`src/rtl/uart_tx.sv`:
```
// uart_tx: asynchronous-serial transmitter.
// Frame: start bit (0), DATA_W data bits LSB first, optional even-parity bit,
// stop bit (1). Every bit is held for CLK_DIV clocks, and tx comes straight
// from a flop, so the line never glitches.
//
// Handshake: a word transfers on a rising clk edge where tx_valid and tx_ready
// are both 1. tx_ready is high only in IDLE and out of reset. The source holds
// tx_valid until the transfer; a tx_valid seen while tx_ready is low is ignored.
module uart_tx #(
    parameter int CLK_DIV   = 16,
    parameter int DATA_W    = 8,
    parameter int PARITY_EN = 0
) (
    input  logic              clk,
    input  logic              rst,
    input  logic [DATA_W-1:0] tx_data,
    input  logic              tx_valid,
    output logic              tx_ready,
    output logic              tx,
    output logic              busy
);

    localparam int DIV_W = (CLK_DIV > 2) ? $clog2(CLK_DIV) : 1;
    localparam int BIT_W = $clog2(DATA_W);
    localparam logic [DIV_W-1:0] DIV_LAST = DIV_W'(CLK_DIV - 1);
    localparam logic [BIT_W-1:0] BIT_LAST = BIT_W'(DATA_W - 1);

    typedef enum logic [2:0] {
        S_IDLE   = 3'd0,
        S_START  = 3'd1,
        S_DATA   = 3'd2,
        S_PARITY = 3'd3,
        S_STOP   = 3'd4
    } state_t;

    state_t            state, state_nxt;
    logic [DIV_W-1:0]  div, div_nxt;
    logic [BIT_W-1:0]  bit_cnt, bit_nxt;
    logic [DATA_W-1:0] shift, shift_nxt;
    logic              par, par_nxt;
    logic              tx_nxt;
    logic              div_last;

    assign tx_ready = (state == S_IDLE) && !rst;
    assign busy     = (state != S_IDLE);
    assign div_last = (div == DIV_LAST);

    // State and datapath registers; reset forces the line idle-high at once.
    always_ff @(posedge clk or posedge rst) begin
        if (rst) begin
            state   <= S_IDLE;
            div     <= '0;
            bit_cnt <= '0;
            shift   <= '0;
            par     <= 1'b0;
            tx      <= 1'b1;
        end else begin
            state   <= state_nxt;
            div     <= div_nxt;
            bit_cnt <= bit_nxt;
            shift   <= shift_nxt;
            par     <= par_nxt;
            tx      <= tx_nxt;
        end
    end

    // Next-state logic: each bit lasts CLK_DIV clocks, then the next bit's
    // value is loaded into the tx flop on the same edge the state advances.
    always_comb begin
        state_nxt = state;
        div_nxt   = div;
        bit_nxt   = bit_cnt;
        shift_nxt = shift;
        par_nxt   = par;
        tx_nxt    = tx;

        if (state != S_IDLE) begin
            div_nxt = div_last ? '0 : div + 1'b1;
        end

        case (state)
            S_IDLE: begin
                tx_nxt = 1'b1;
                if (tx_valid) begin
                    shift_nxt = tx_data;
                    par_nxt   = ^tx_data;
                    state_nxt = S_START;
                    tx_nxt    = 1'b0;
                    div_nxt   = '0;
                end
            end
            S_START: begin
                if (div_last) begin
                    state_nxt = S_DATA;
                    bit_nxt   = '0;
                    tx_nxt    = shift[0];
                    shift_nxt = shift >> 1;
                end
            end
            S_DATA: begin
                if (div_last) begin
                    if (bit_cnt == BIT_LAST) begin
                        bit_nxt = '0;
                        if (PARITY_EN != 0) begin
                            state_nxt = S_PARITY;
                            tx_nxt    = par;
                        end else begin
                            state_nxt = S_STOP;
                            tx_nxt    = 1'b1;
                        end
                    end else begin
                        bit_nxt   = bit_cnt + 1'b1;
                        tx_nxt    = shift[0];
                        shift_nxt = shift >> 1;
                    end
                end
            end
            S_PARITY: begin
                if (div_last) begin
                    state_nxt = S_STOP;
                    tx_nxt    = 1'b1;
                end
            end
            S_STOP: begin
                if (div_last) begin
                    state_nxt = S_IDLE;
                    tx_nxt    = 1'b1;
                end
            end
            default: begin
                state_nxt = S_IDLE;
                div_nxt   = '0;
                tx_nxt    = 1'b1;
            end
        endcase
    end

endmodule

```
`config.mk`:
```
export PLATFORM = asap7
export DESIGN_NAME = uart_tx
export DESIGN_NICKNAME = d
export VERILOG_FILES = /design/src/rtl/uart_tx.sv
export SDC_FILE = /design/constraint.sdc
export NUM_CORES = 1
export LEC_CHECK = 0
export BUFFER_PORTS_ARGS = -buffer_cell BUFx2_ASAP7_75t_R
export CORE_UTILIZATION = 40
export CORNER = BC
export DETAILED_ROUTE_END_ITERATION = 8
export GPL_ROUTABILITY_DRIVEN = 0
export PLACE_DENSITY_LB_ADDON = 0.08
export SYNTH_ARGS = -nofsm -noshare
export SYNTH_HDL_FRONTEND = slang
export SYNTH_SLANG_ARGS = --single-unit
```
`constraint.sdc`:
```
# times in ps, capacitances in fF
create_clock -name clk -period 270 [get_ports clk]
set_input_delay 13.5 -clock clk [delete_from_list [all_inputs] [get_ports clk]]
set_output_delay 13.5 -clock clk [all_outputs]
set_load 10 [all_outputs]
```
# Word level (Yosys, flattened, before mapping)
# Cells that the tools add are included.
# totals
out_inout_bits,3
latchBits,0
ramBits,0
input_bits,11
mem_bits_ro,0
regBits,19
mem_count,0
# op_classes
order_cmp,0
n_reduce_logical,12
n_shift,0
mul,0
n_addsub,2
div,0
bitwise_logic,0
n_eq_ne,14
muxes,25
# ops
operator,n
2-to-1 mux 8 bit,4
2-to-1 mux 3 bit,8
one-hot mux 8 bit (3 select lines),1
one-hot mux 3 bit (5 select lines),1
"!= test 2 bit, second input constant",7
2-to-1 mux 4 bit,3
one-hot mux 4 bit (2 select lines),1
"equality test 3 x 2 -> 1 bit, second input constant",2
"equality test 3 bit, second input constant",2
one-hot mux 3 bit (2 select lines),1
AND reduction 3 bit,2
AND reduction 6 bit,1
nonzero test 3 bit,2
2-to-1 mux 1 bit,5
AND reduction 5 bit,1
"adder 4 x 1 -> 4 bit, second input constant",1
"equality test 4 bit, second input constant",1
one-hot mux 1 bit (4 select lines),1
OR reduction 4 bit,1
"adder 3 x 1 -> 3 bit, second input constant",1
"equality test 3 x 1 -> 1 bit, second input constant",1
logical NOT 3 bit,1
"!= test 2 x 1 -> 1 bit, second input constant",1
nonzero test 2 bit,1
other kinds (3),3

# Logic depth before layout (Yosys ltp)
# Gate-level depths: netlist (run 1).
# logic_depth
ltp_word,5
ltp_mapped,6

# Worst setup path before layout (run 1)
# No wires, ideal clock.
# synth_timing
path_type,register to register
startpoint,register state[0]
endpoint,register shift[7]
required_time_ps,255.1
n_path_buf,1
period_less_slack_ps,179.5
setup_ps,14.9
path_slack_ps,90.5
arrival_ps,164.6
stages_incl_launch_ff,6
path_cell_list,DFFASRHQNx1 > BUFx6f > NAND3x2 > OA221x2 > NAND2x2 > AO32x2
# synth_via
elab_chain_cells,3
# synth_rtl
element,line_no,rtl
start: declaration,36,"state_t state, state_nxt;"
start signal: assignment,58,state <= state_nxt;
equality test 3 x 2 -> 1 bit (tied with other cells),81,case (state)
!= test 2 bit (no source line) / nonzero test 3 bit (equally long branches),--,
AND reduction 5 bit (no source line),--,
end signal: assignment,61,shift <= shift_nxt;
end: declaration,39,"logic [DATA_W-1:0] shift, shift_nxt;"
# Several ways; a longest one is shown, not always the timed one.
# A chain may end at the register's enable or synchronous reset.

# Worst setup path in the final report (run 1)
# layout_timing
startpoint,register state[1]
endpoint,register bit_cnt[2]
# layout_via
elab_chain_cells,3
# layout_rtl
element,line_no,rtl
equality test 3 x 1 -> 1 bit / equality test 3 x 2 -> 1 bit (equally long branches),81,
!= test 2 bit (no source line) / nonzero test 2 bit (equally long branches),--,
AND reduction 3 bit (no source line),--,
end signal: assignment,60,bit_cnt <= bit_nxt;
end: declaration,38,"logic [BIT_W-1:0] bit_cnt, bit_nxt;"
# Several ways; a longest one is shown, not always the timed one.

==> results of run 1 <==
-- kinds of logic after synthesis --
kind of cell	count (synthesis)	synth area share, %
buf+inv	26	8.849
flops	19	42.44
compound gates	40	25.34
xor+xnor	2	1.890
simple gates	34	21.22
other cells	1	0.2577
-- layout make-up --
class / count / area [sq um] / share of cell area (%)
Timing Repair Buffer: 16 / 1.196 / 5.990
Clock buffer: 4 / 0.2916 / 1.461
Sequential cell: 19 / 7.203 / 36.08
Multi-Input combinational cell: 76 / 8.223 / 41.20
Tie cell: 19 / 0.8311 / 4.164
Tap cell: 46 / 1.341 / 6.720
Inverter: 20 / 0.8748 / 4.383
-- synthesized netlist by cell type, types with 2 or more instances --
master / n / area (sq um)
BUFx3: 3 / 0.2624
AO32x1: 4 / 0.4666
NAND2x2: 2 / 0.2916
NAND2x1: 2 / 0.1750
NAND3x2: 2 / 0.5832
AOI21x1: 3 / 0.3499
AND2x2: 4 / 0.3499
DFFASRHQNx1: 19 / 7.203
INVx1: 20 / 0.8748
AO21x1: 19 / 1.662
OR3x1: 2 / 0.1750
AND3x1: 11 / 0.9623
BUFx6f: 2 / 0.2916
NOR2x1: 4 / 0.3499
AND4x1: 2 / 0.2041
OR4x1: 2 / 0.2041
OA21x2: 9 / 0.9185
-- metal layers --
metal,global-route usage [%],up-vias,routed length (microns)
M7,0,-,0
M3,10.04,62,142
M4,1.668,13,22
M5,2.063,0,13
M6,0,0,0
M2,12.90,662,124
M1,-,464,-
-- worst max path at each step --
| stage | to | slack (ps) | depth (start not counted) | start |
|---|---|---|---|---|
| 5_1_grt | bit_cnt[2] | 60 | 4 | state[1] |
| 2_1_floorplan | shift[7] | 91 | 5 | state[0] |
| 3_3_place_gp | shift[7] | 72 | 4 | state[1] |
| 4_1_cts | bit_cnt[2] | 66 | 4 | state[1] |
| 3_5_place_dp | bit_cnt[2] | 68 | 4 | state[1] |
| 6_report | bit_cnt[2] | 64 | 4 | state[1] |
-- metrics by stage --
step	cell area (sq um)	cells	setup slack [ps]
finish	19.96	200	63.93
global route	19.96	200	59.82
CTS	19.96	200	65.71
detailed placement	19.60	195	68.19
global placement	19.60	195	71.72
floorplan	17.76	140	90.52
-- power groups by stage --
stage / Sequential, mW / Combinational, mW / Clock, mW
after floorplan: 0.211 / 0.429 / 0
after global placement: 0.223 / 0.444 / 0
after detailed placement: 0.224 / 0.445 / 0
after CTS: 0.220 / 0.447 / 0.0542
after global routing: 0.223 / 0.465 / 0.0562
final: 0.220 / 0.447 / 0.0533
-- flip-flops by register name, summed over array words and instances (netlist names) --
| register | flops |
|---|---|
| state | 3 |
| shift | 8 |
| tx | 1 |
| bit_cnt | 3 |
| div | 4 |
-- critical path, cell delays in order, from the launching register on --
cell and delay, ps:
DFFASRHQNx1 73, XOR2x2 52, NAND2x2 21, OR4x1 32, AOI22x1 11
-- what timing repair did --
action                                 in CTS  in global routing
endpoints found under the hold margin       1                  0
gates resized for setup                     0                  0
hold buffers                                1                  0
==> impl_metrics.tcl, run 1 <==
set metrics [dict create \
    pwr-share-comb_pct 62.0 \
    ys_ff_latch 19 \
    drv_slew 0 \
    setup_viol 0 \
    hold_violations 0 \
    slew_headroom_pct 62.33 \
    critical_path.max_fanout 11 \
    ir_drop_v 0.008365 \
    netSwitchingFraction_pct 41.88 \
    firstDrtPassIters 2 \
    critical_path_class "flip-flop to flip-flop" \
    reg2reg_depth 4 \
    powerDensity_mw_per_mm2 36100 \
    globalRouteTotalUtil_pct 5.426 \
    p_leak_nw 9.272 \
    start_util_pct 42.17 \
    r2r-end "bit_cnt[2]" \
    clkPwrFrac_pct 7.4 \
    hold-worst-slack_ps 5.180 \
    cts_setup_buffers 0 \
    die_h_microns 8.513 \
    maxCapViolCount 0 \
    rsz0062_at_grt "no" \
    cts_buffer_depth 2 \
    cts.sinks 19 \
    fillers 211 \
    fin_tns_setup_ps 0 \
    final_nets 166 \
    dr.first_iter.drc_count 12 \
    avgSynthCellArea_sq_um 0.1391 \
    drive_above_1_share_pct 29.87 \
    vias 1201 \
    holdPathEnd "shift[6]" \
    design.die.area_sq_um 72.47 \
    first_global_vias 1054 \
    std_cell_rows 23 \
    detail-route-antenna-nets 0 \
    hpwl_microns 220.8 \
    arrival_ps 227 \
    clock_latency_ps 34 \
    fp.coreArea_sq_um 40.24 \
    worstMarginPinSlew_ps 120.6 \
    syn-cell-area_sq_um 16.97 \
    drt-total-wl_microns 303 \
    grt-ovfl-total 0 \
    final_common_cell "INVx1" \
    period_needed_ps 206.1 \
    cp.required_ps 291 \
    fin_crit_sh_pct 76.32 \
    switchingPower_mw 0.3018 \
    io_pins 14 \
    htree_levels 1 \
    clock_skew_ps 2.866 \
    grt_pass1_wl_microns 481 \
    seq_area_frac_synth_pct 42.44 \
    cts_buffers 3 \
    async_flop_share_pct 100.0 \
    grt_max_degree 20 \
    cts.clk_slew.worst_paths_ps 24 \
    cts_root_buffer "BUFx2" \
    min_path_cells 3 \
    yosysUniqueCellTypes 29 \
    mostFrequentLayoutCells "INVx1 (20), AO21x1 (19), DFFASRHQNx1 (19), TIEHIx1 (19), BUFx2 (18)" \
    p_seq_share_pct 30.6 \
    via_per_inst 6.005 \
    yosys_warnings 1 \
    worstReg2RegStart "state[1]" \
    critPathCaptureType "flip-flop" \
    drc 0 \
    outcome "finished, final reports clean" \
    timing.fmax_mhz 4853 \
    final_core_util_pct 49.60 \
    port_buffers 13 \
    cts_tree "built" \
    critical_path.startpoint_type "flip-flop" \
    hp-start "tx_data[6]" \
    power_mw 0.7206 \
    areaGrowthSynthToFinish_pct 17.61 \
    rrSetupSlack_ps 64 \
    hold_class "primary input to flip-flop" \
    fp.dieW_microns 8.513 \
    postSynthCellCount 122 \
    num_antenna_cells 0 \
    wl_per_cell_microns 1.515 \
    synth_ff_type "DFFASRHQNx1" \
    p_int_mw 0.4188 \
]
Power figures use the tool's default switching activity.
==> inputs of run 2 (changes only) <==
Clock period 270 ps to 180 ps, I/O delays scaled along.
==> impl_metrics.tcl, run 2 (synthesis gave the netlist of run 1 again) <==
set metrics [dict create \
    globalRouteTotalUtil_pct 5.522 \
    timing.fmax_mhz 5742 \
    fp.coreArea_sq_um 40.24 \
    place_area_sq_um 20.35 \
    hold-worst-slack_ps 0.8468 \
    io_pins 14 \
    cp.required_ps 201 \
    htree_levels 1 \
    critical_path.max_fanout 8 \
    outcome "finished, final reports clean" \
    grt_pass1_wl_microns 494 \
    fp.dieW_microns 8.513 \
    critPathCaptureType "flip-flop" \
    max_stage_delay_ps 58 \
    detail-route-antenna-nets 0 \
    drv_slew 0 \
    num_antenna_cells 0 \
    std_cell_rows 23 \
    drt-m2-wl_microns 123 \
    clock_skew_ps 2.704 \
    wl_m3_microns 147 \
    final_common_cell "INVx1" \
    via_per_inst 5.911 \
    drt-total-wl_microns 304 \
    stdcell_count 214 \
    regMostFlops "shift" \
    reg_top3 "shift x8, div x4" \
    finalInstanceArea_sq_um 21.42 \
    rsz0062_at_grt "no" \
    cts.sinks 19 \
    port_buffers 13 \
    p_leak_nw 11.02 \
    powerDensity_mw_per_mm2 53440 \
    wl_per_cell_microns 1.421 \
    critical_path_class "flip-flop to flip-flop" \
    ir_drop_v 0.01332 \
    critical_path.startpoint_type "flip-flop" \
    design.die.area_sq_um 72.47 \
    drc 0 \
    cts.clk_slew.worst_paths_ps 24 \
    first_global_vias 1174 \
    cts_buffer_depth 2 \
    worstMarginPinSlew_ps 42.89 \
    crit_chain "OA31x2 -> OA221x2 -> NAND2x2 -> AO32x2" \
    worstReg2RegStart "bit_cnt[1]" \
    dr.first_iter.drc_count 10 \
    setup_viol 0 \
    grt-ovfl-total 0 \
    start_util_pct 42.17 \
    die_h_microns 8.513 \
    cts_root_buffer "BUFx2" \
    setup.worst_path.start "bit_cnt[1]" \
    clock_latency_ps 34 \
    fin_crit_sh_pct 96.75 \
    vias 1265 \
    slew_headroom_pct 86.60 \
    crit_slowest_cell "DFFASRHQNx1" \
    firstDrtPassIters 2 \
    route.m4.wl_microns 21 \
    areaGrowthSynthToFinish_pct 26.20 \
    hp-start "tx_data[0]" \
    hpwl_microns 230.4 \
    cts_buffers 3 \
    mostFrequentLayoutCells "INVx1 (20), AO21x1 (19), DFFASRHQNx1 (19), TIEHIx1 (19), BUFx2 (19)" \
    cts_tree "built" \
    maxCapViolCount 0 \
    hold_class "primary input to flip-flop" \
    dp.cells 203 \
    fillers 224 \
    drive_above_1_share_pct 36.31 \
    final_nets 180 \
    hold_violations 0 \
    arrival_ps 195 \
    largest_reg_flops 8 \
    grt_max_degree 20 \
    period_needed_ps 174.1 \
]
-- run 2: cell types whose count changed in the layout (fill, tap and decap cells not counted), sizes merged --
cell	previous run	this run
BUF	20	34
-- run 2: routing by layer --
metal	vias to the layer above	share of wire (%)	GRT usage (%)
M1	490	-	-
M2	704	40	12.32
M3	61	48	11.28
M4	10	6.9	1.549
M5	0	3.3	1.750
M6	0	0	0
M7	-	0	0
-- run 2: area by class of cell --
class	instances	area, sq um	share of cell area (%)
Inverter	20	0.8748	4.084
Timing Repair Buffer	30	2.639	12.32
Multi-Input combinational cell	76	8.238	38.46
Sequential cell	19	7.203	33.63
Tap cell	46	1.341	6.263
Clock buffer	4	0.2916	1.361
Tie cell	19	0.8311	3.880
-- run 2: power breakdown --
group	leakage [nW]	internal, mW	switching (mW)
registers	2.22	0.264	0.0436
logic	8.63	0.389	0.370
clock network	0.174	0.0298	0.0490
-- run 2: path summary, 6_finish.rpt --
check / end / slack (ps) / depth (start not counted)
max: shift[7] / 6 / 4
min: shift[0] / 0.8 / 3
max reg2reg: shift[7] / 6 / 4
min reg2reg: bit_cnt[2] / 40 / 1
max in group asynchronous: tx / 146 / 4
min in group asynchronous: state[1] / 6 / 4
-- run 2: critical path, delay by kind of cell, from the launching register on --
family	cells	cell delay, ps
compound gates	3	84
flops	1	58
simple gates	1	18
-- run 2: stage by stage --
stage	worst slack, ps	setup TNS (ps)	total power, mW	util (%)
after floorplan	0.5245	0	0.9598	-
final	5.853	0	1.145	53.22
after detailed placement	-8.216	-38.73	1.038	50.58
after global placement	-5.607	-22.91	1.035	50.58
after global routing	0.5365	0	1.184	53.22
after CTS	1.709	0	1.140	52.83
-- run 2: repair_timing --
action                                 CTS  global route
hold buffers                             2             1
endpoints found under the hold margin   20             1
pin swaps                                2             2
setup buffers                            4             0
setup endpoints to repair               11             4
gates resized for setup                  3             3
==> inputs of run 3 (changes only) <==
==> constraint.sdc (replaced) <==
# times in ps, capacitances in fF
create_clock -name clk -period 180 [get_ports clk]
set_input_delay 36 -clock clk [delete_from_list [all_inputs] [get_ports clk]]
set_output_delay 36 -clock clk [all_outputs]
set_load 10 [all_outputs]
==> impl_metrics.tcl, run 3 (synthesis gave the netlist of run 1 again) <==
set metrics [dict create \
    slew_headroom_pct 74.62 \
    critical_path.startpoint_type "flip-flop" \
    fin_crit_sh_pct 103.9 \
    maxCapViolCount 0 \
    num_antenna_cells 0 \
    multi_input_area_sq_um 8.281 \
    wl_m3_microns 159 \
    drt-total-wl_microns 314 \
    detail-route-antenna-nets 0 \
    vias 1305 \
    reg_top3 "shift x8, div x4" \
    timing.fmax_mhz 5347 \
    grt_max_degree 13 \
    design.die.area_sq_um 72.47 \
    wl_per_cell_microns 1.434 \
    drc 0 \
    cts_root_buffer "BUFx2" \
    p_leak_nw 11.49 \
    fp.dieW_microns 8.513 \
    critical_path.max_fanout 3 \
    io_pins 14 \
    fin_tns_setup_ps -11.41 \
    mostFrequentLayoutCells "INVx1 (20), BUFx3 (20), AO21x1 (19), DFFASRHQNx1 (19), TIEHIx1 (19)" \
    final_nets 185 \
    dp.cells 209 \
    critPathCaptureType "output port" \
    cts.sinks 19 \
    regMostFlops "shift" \
    drive_above_1_share_pct 38.15 \
    outcome "finished with violations" \
    dr.first_iter.drc_count 23 \
    cts_buffer_depth 2 \
    worstMarginPinSlew_ps 81.21 \
    setup_ws_ps -7.004 \
    std_cell_rows 23 \
    powerDensity_mw_per_mm2 54750 \
    largest_reg_flops 8 \
    first_global_vias 1173 \
    start_util_pct 42.17 \
    clock_latency_ps 33 \
    arrival_ps 151 \
    port_buffers 13 \
    firstDrtPassIters 3 \
    ir_drop_v 0.01496 \
    power_mw 1.201 \
    cts.clk_slew.worst_paths_ps 24 \
    grt_pass1_wl_microns 509 \
    hold_violations 0 \
    die_h_microns 8.513 \
    cts_tree "built" \
    setup_viol 2 \
    fp.coreArea_sq_um 40.24 \
    rsz0062_at_grt "yes" \
    cts_buffers 3 \
    stdcell_count 219 \
    grt-ovfl-total 0 \
    globalRouteTotalUtil_pct 5.747 \
    hpwl_microns 233 \
    hold_class "primary input to flip-flop" \
    route.m4.wl_microns 22 \
    critical_path_class "flip-flop to output port" \
    regArea_sq_um 7.203 \
    htree_levels 1 \
    via_per_inst 5.959 \
    final_core_util_pct 54.49 \
    areaGrowthSynthToFinish_pct 29.21 \
    hold-worst-slack_ps 16.68 \
    period_needed_ps 187.0 \
    drt-m2-wl_microns 121 \
    cp.required_ps 144 \
    fillers 205 \
    clock_skew_ps 1.894 \
    violations "setup timing" \
    drv_slew 0 \
]
-- run 3: final cells by class --
cell class                      count  area share (%)
Clock buffer                        4           1.330
Sequential cell                    19           32.85
Inverter                           20           3.989
Tap cell                           46           6.117
Timing Repair Buffer               35           14.16
Tie cell                           19           3.790
Multi-Input combinational cell     76           37.77
-- run 3: where the power goes --
part | switching (mW) | leakage [nW] | total (mW) | internal (mW)
Combinational | 0.392 | 9.10 | 0.822 | 0.430
Sequential | 0.0369 | 2.22 | 0.301 | 0.264
Clock | 0.0485 | 0.174 | 0.0783 | 0.0297
-- run 3: path summary, 6_finish.rpt --
check                           start          to  slack (ps)  depth (start not counted)
max in group asynchronous         rst  bit_cnt[0]         108                          3
min in group asynchronous         rst    shift[2]          20                          2
hold / removal             tx_data[7]    shift[7]          17                          2
setup reg to reg             state[0]    shift[7]           2                          5
setup / recovery             state[1]    tx_ready          -7                          5
hold reg to reg            bit_cnt[2]  bit_cnt[2]          40                          1
-- run 3: worst max-delay path, stage by stage (launching register included) --
cell and delay [ps]:
DFFASRHQNx1 46, BUFx3 18, NAND3x2 12, BUFx6f 16, NOR2x2 7, BUFx6f 16
-- run 3: metrics by stage --
step	setup WS (ps)	instance area (sq um)
after floorplan	0.5245	17.76
after global placement	8.482	20.88
after detailed placement	6.554	20.88
after CTS	-5.931	21.81
after global routing	-12.03	21.93
final	-7.004	21.93
-- run 3: metal layers --
| layer | GRT usage (%) | part of all wire, % | up-vias |
|---|---|---|---|
| M1 | - | - | 500 |
| M2 | 12.53 | 39 | 725 |
| M3 | 11.60 | 51 | 67 |
| M4 | 1.906 | 7.0 | 13 |
| M5 | 2.000 | 3.5 | 0 |
| M6 | 0 | 0 | 0 |
| M7 | 0 | 0 | - |
-- run 3: what timing repair did --
item                       CTS  global route
resized for setup            6             1
pin swaps                    1             6
setup buffers                5             1
hold buffers                 0             0
setup endpoints to repair    2            11
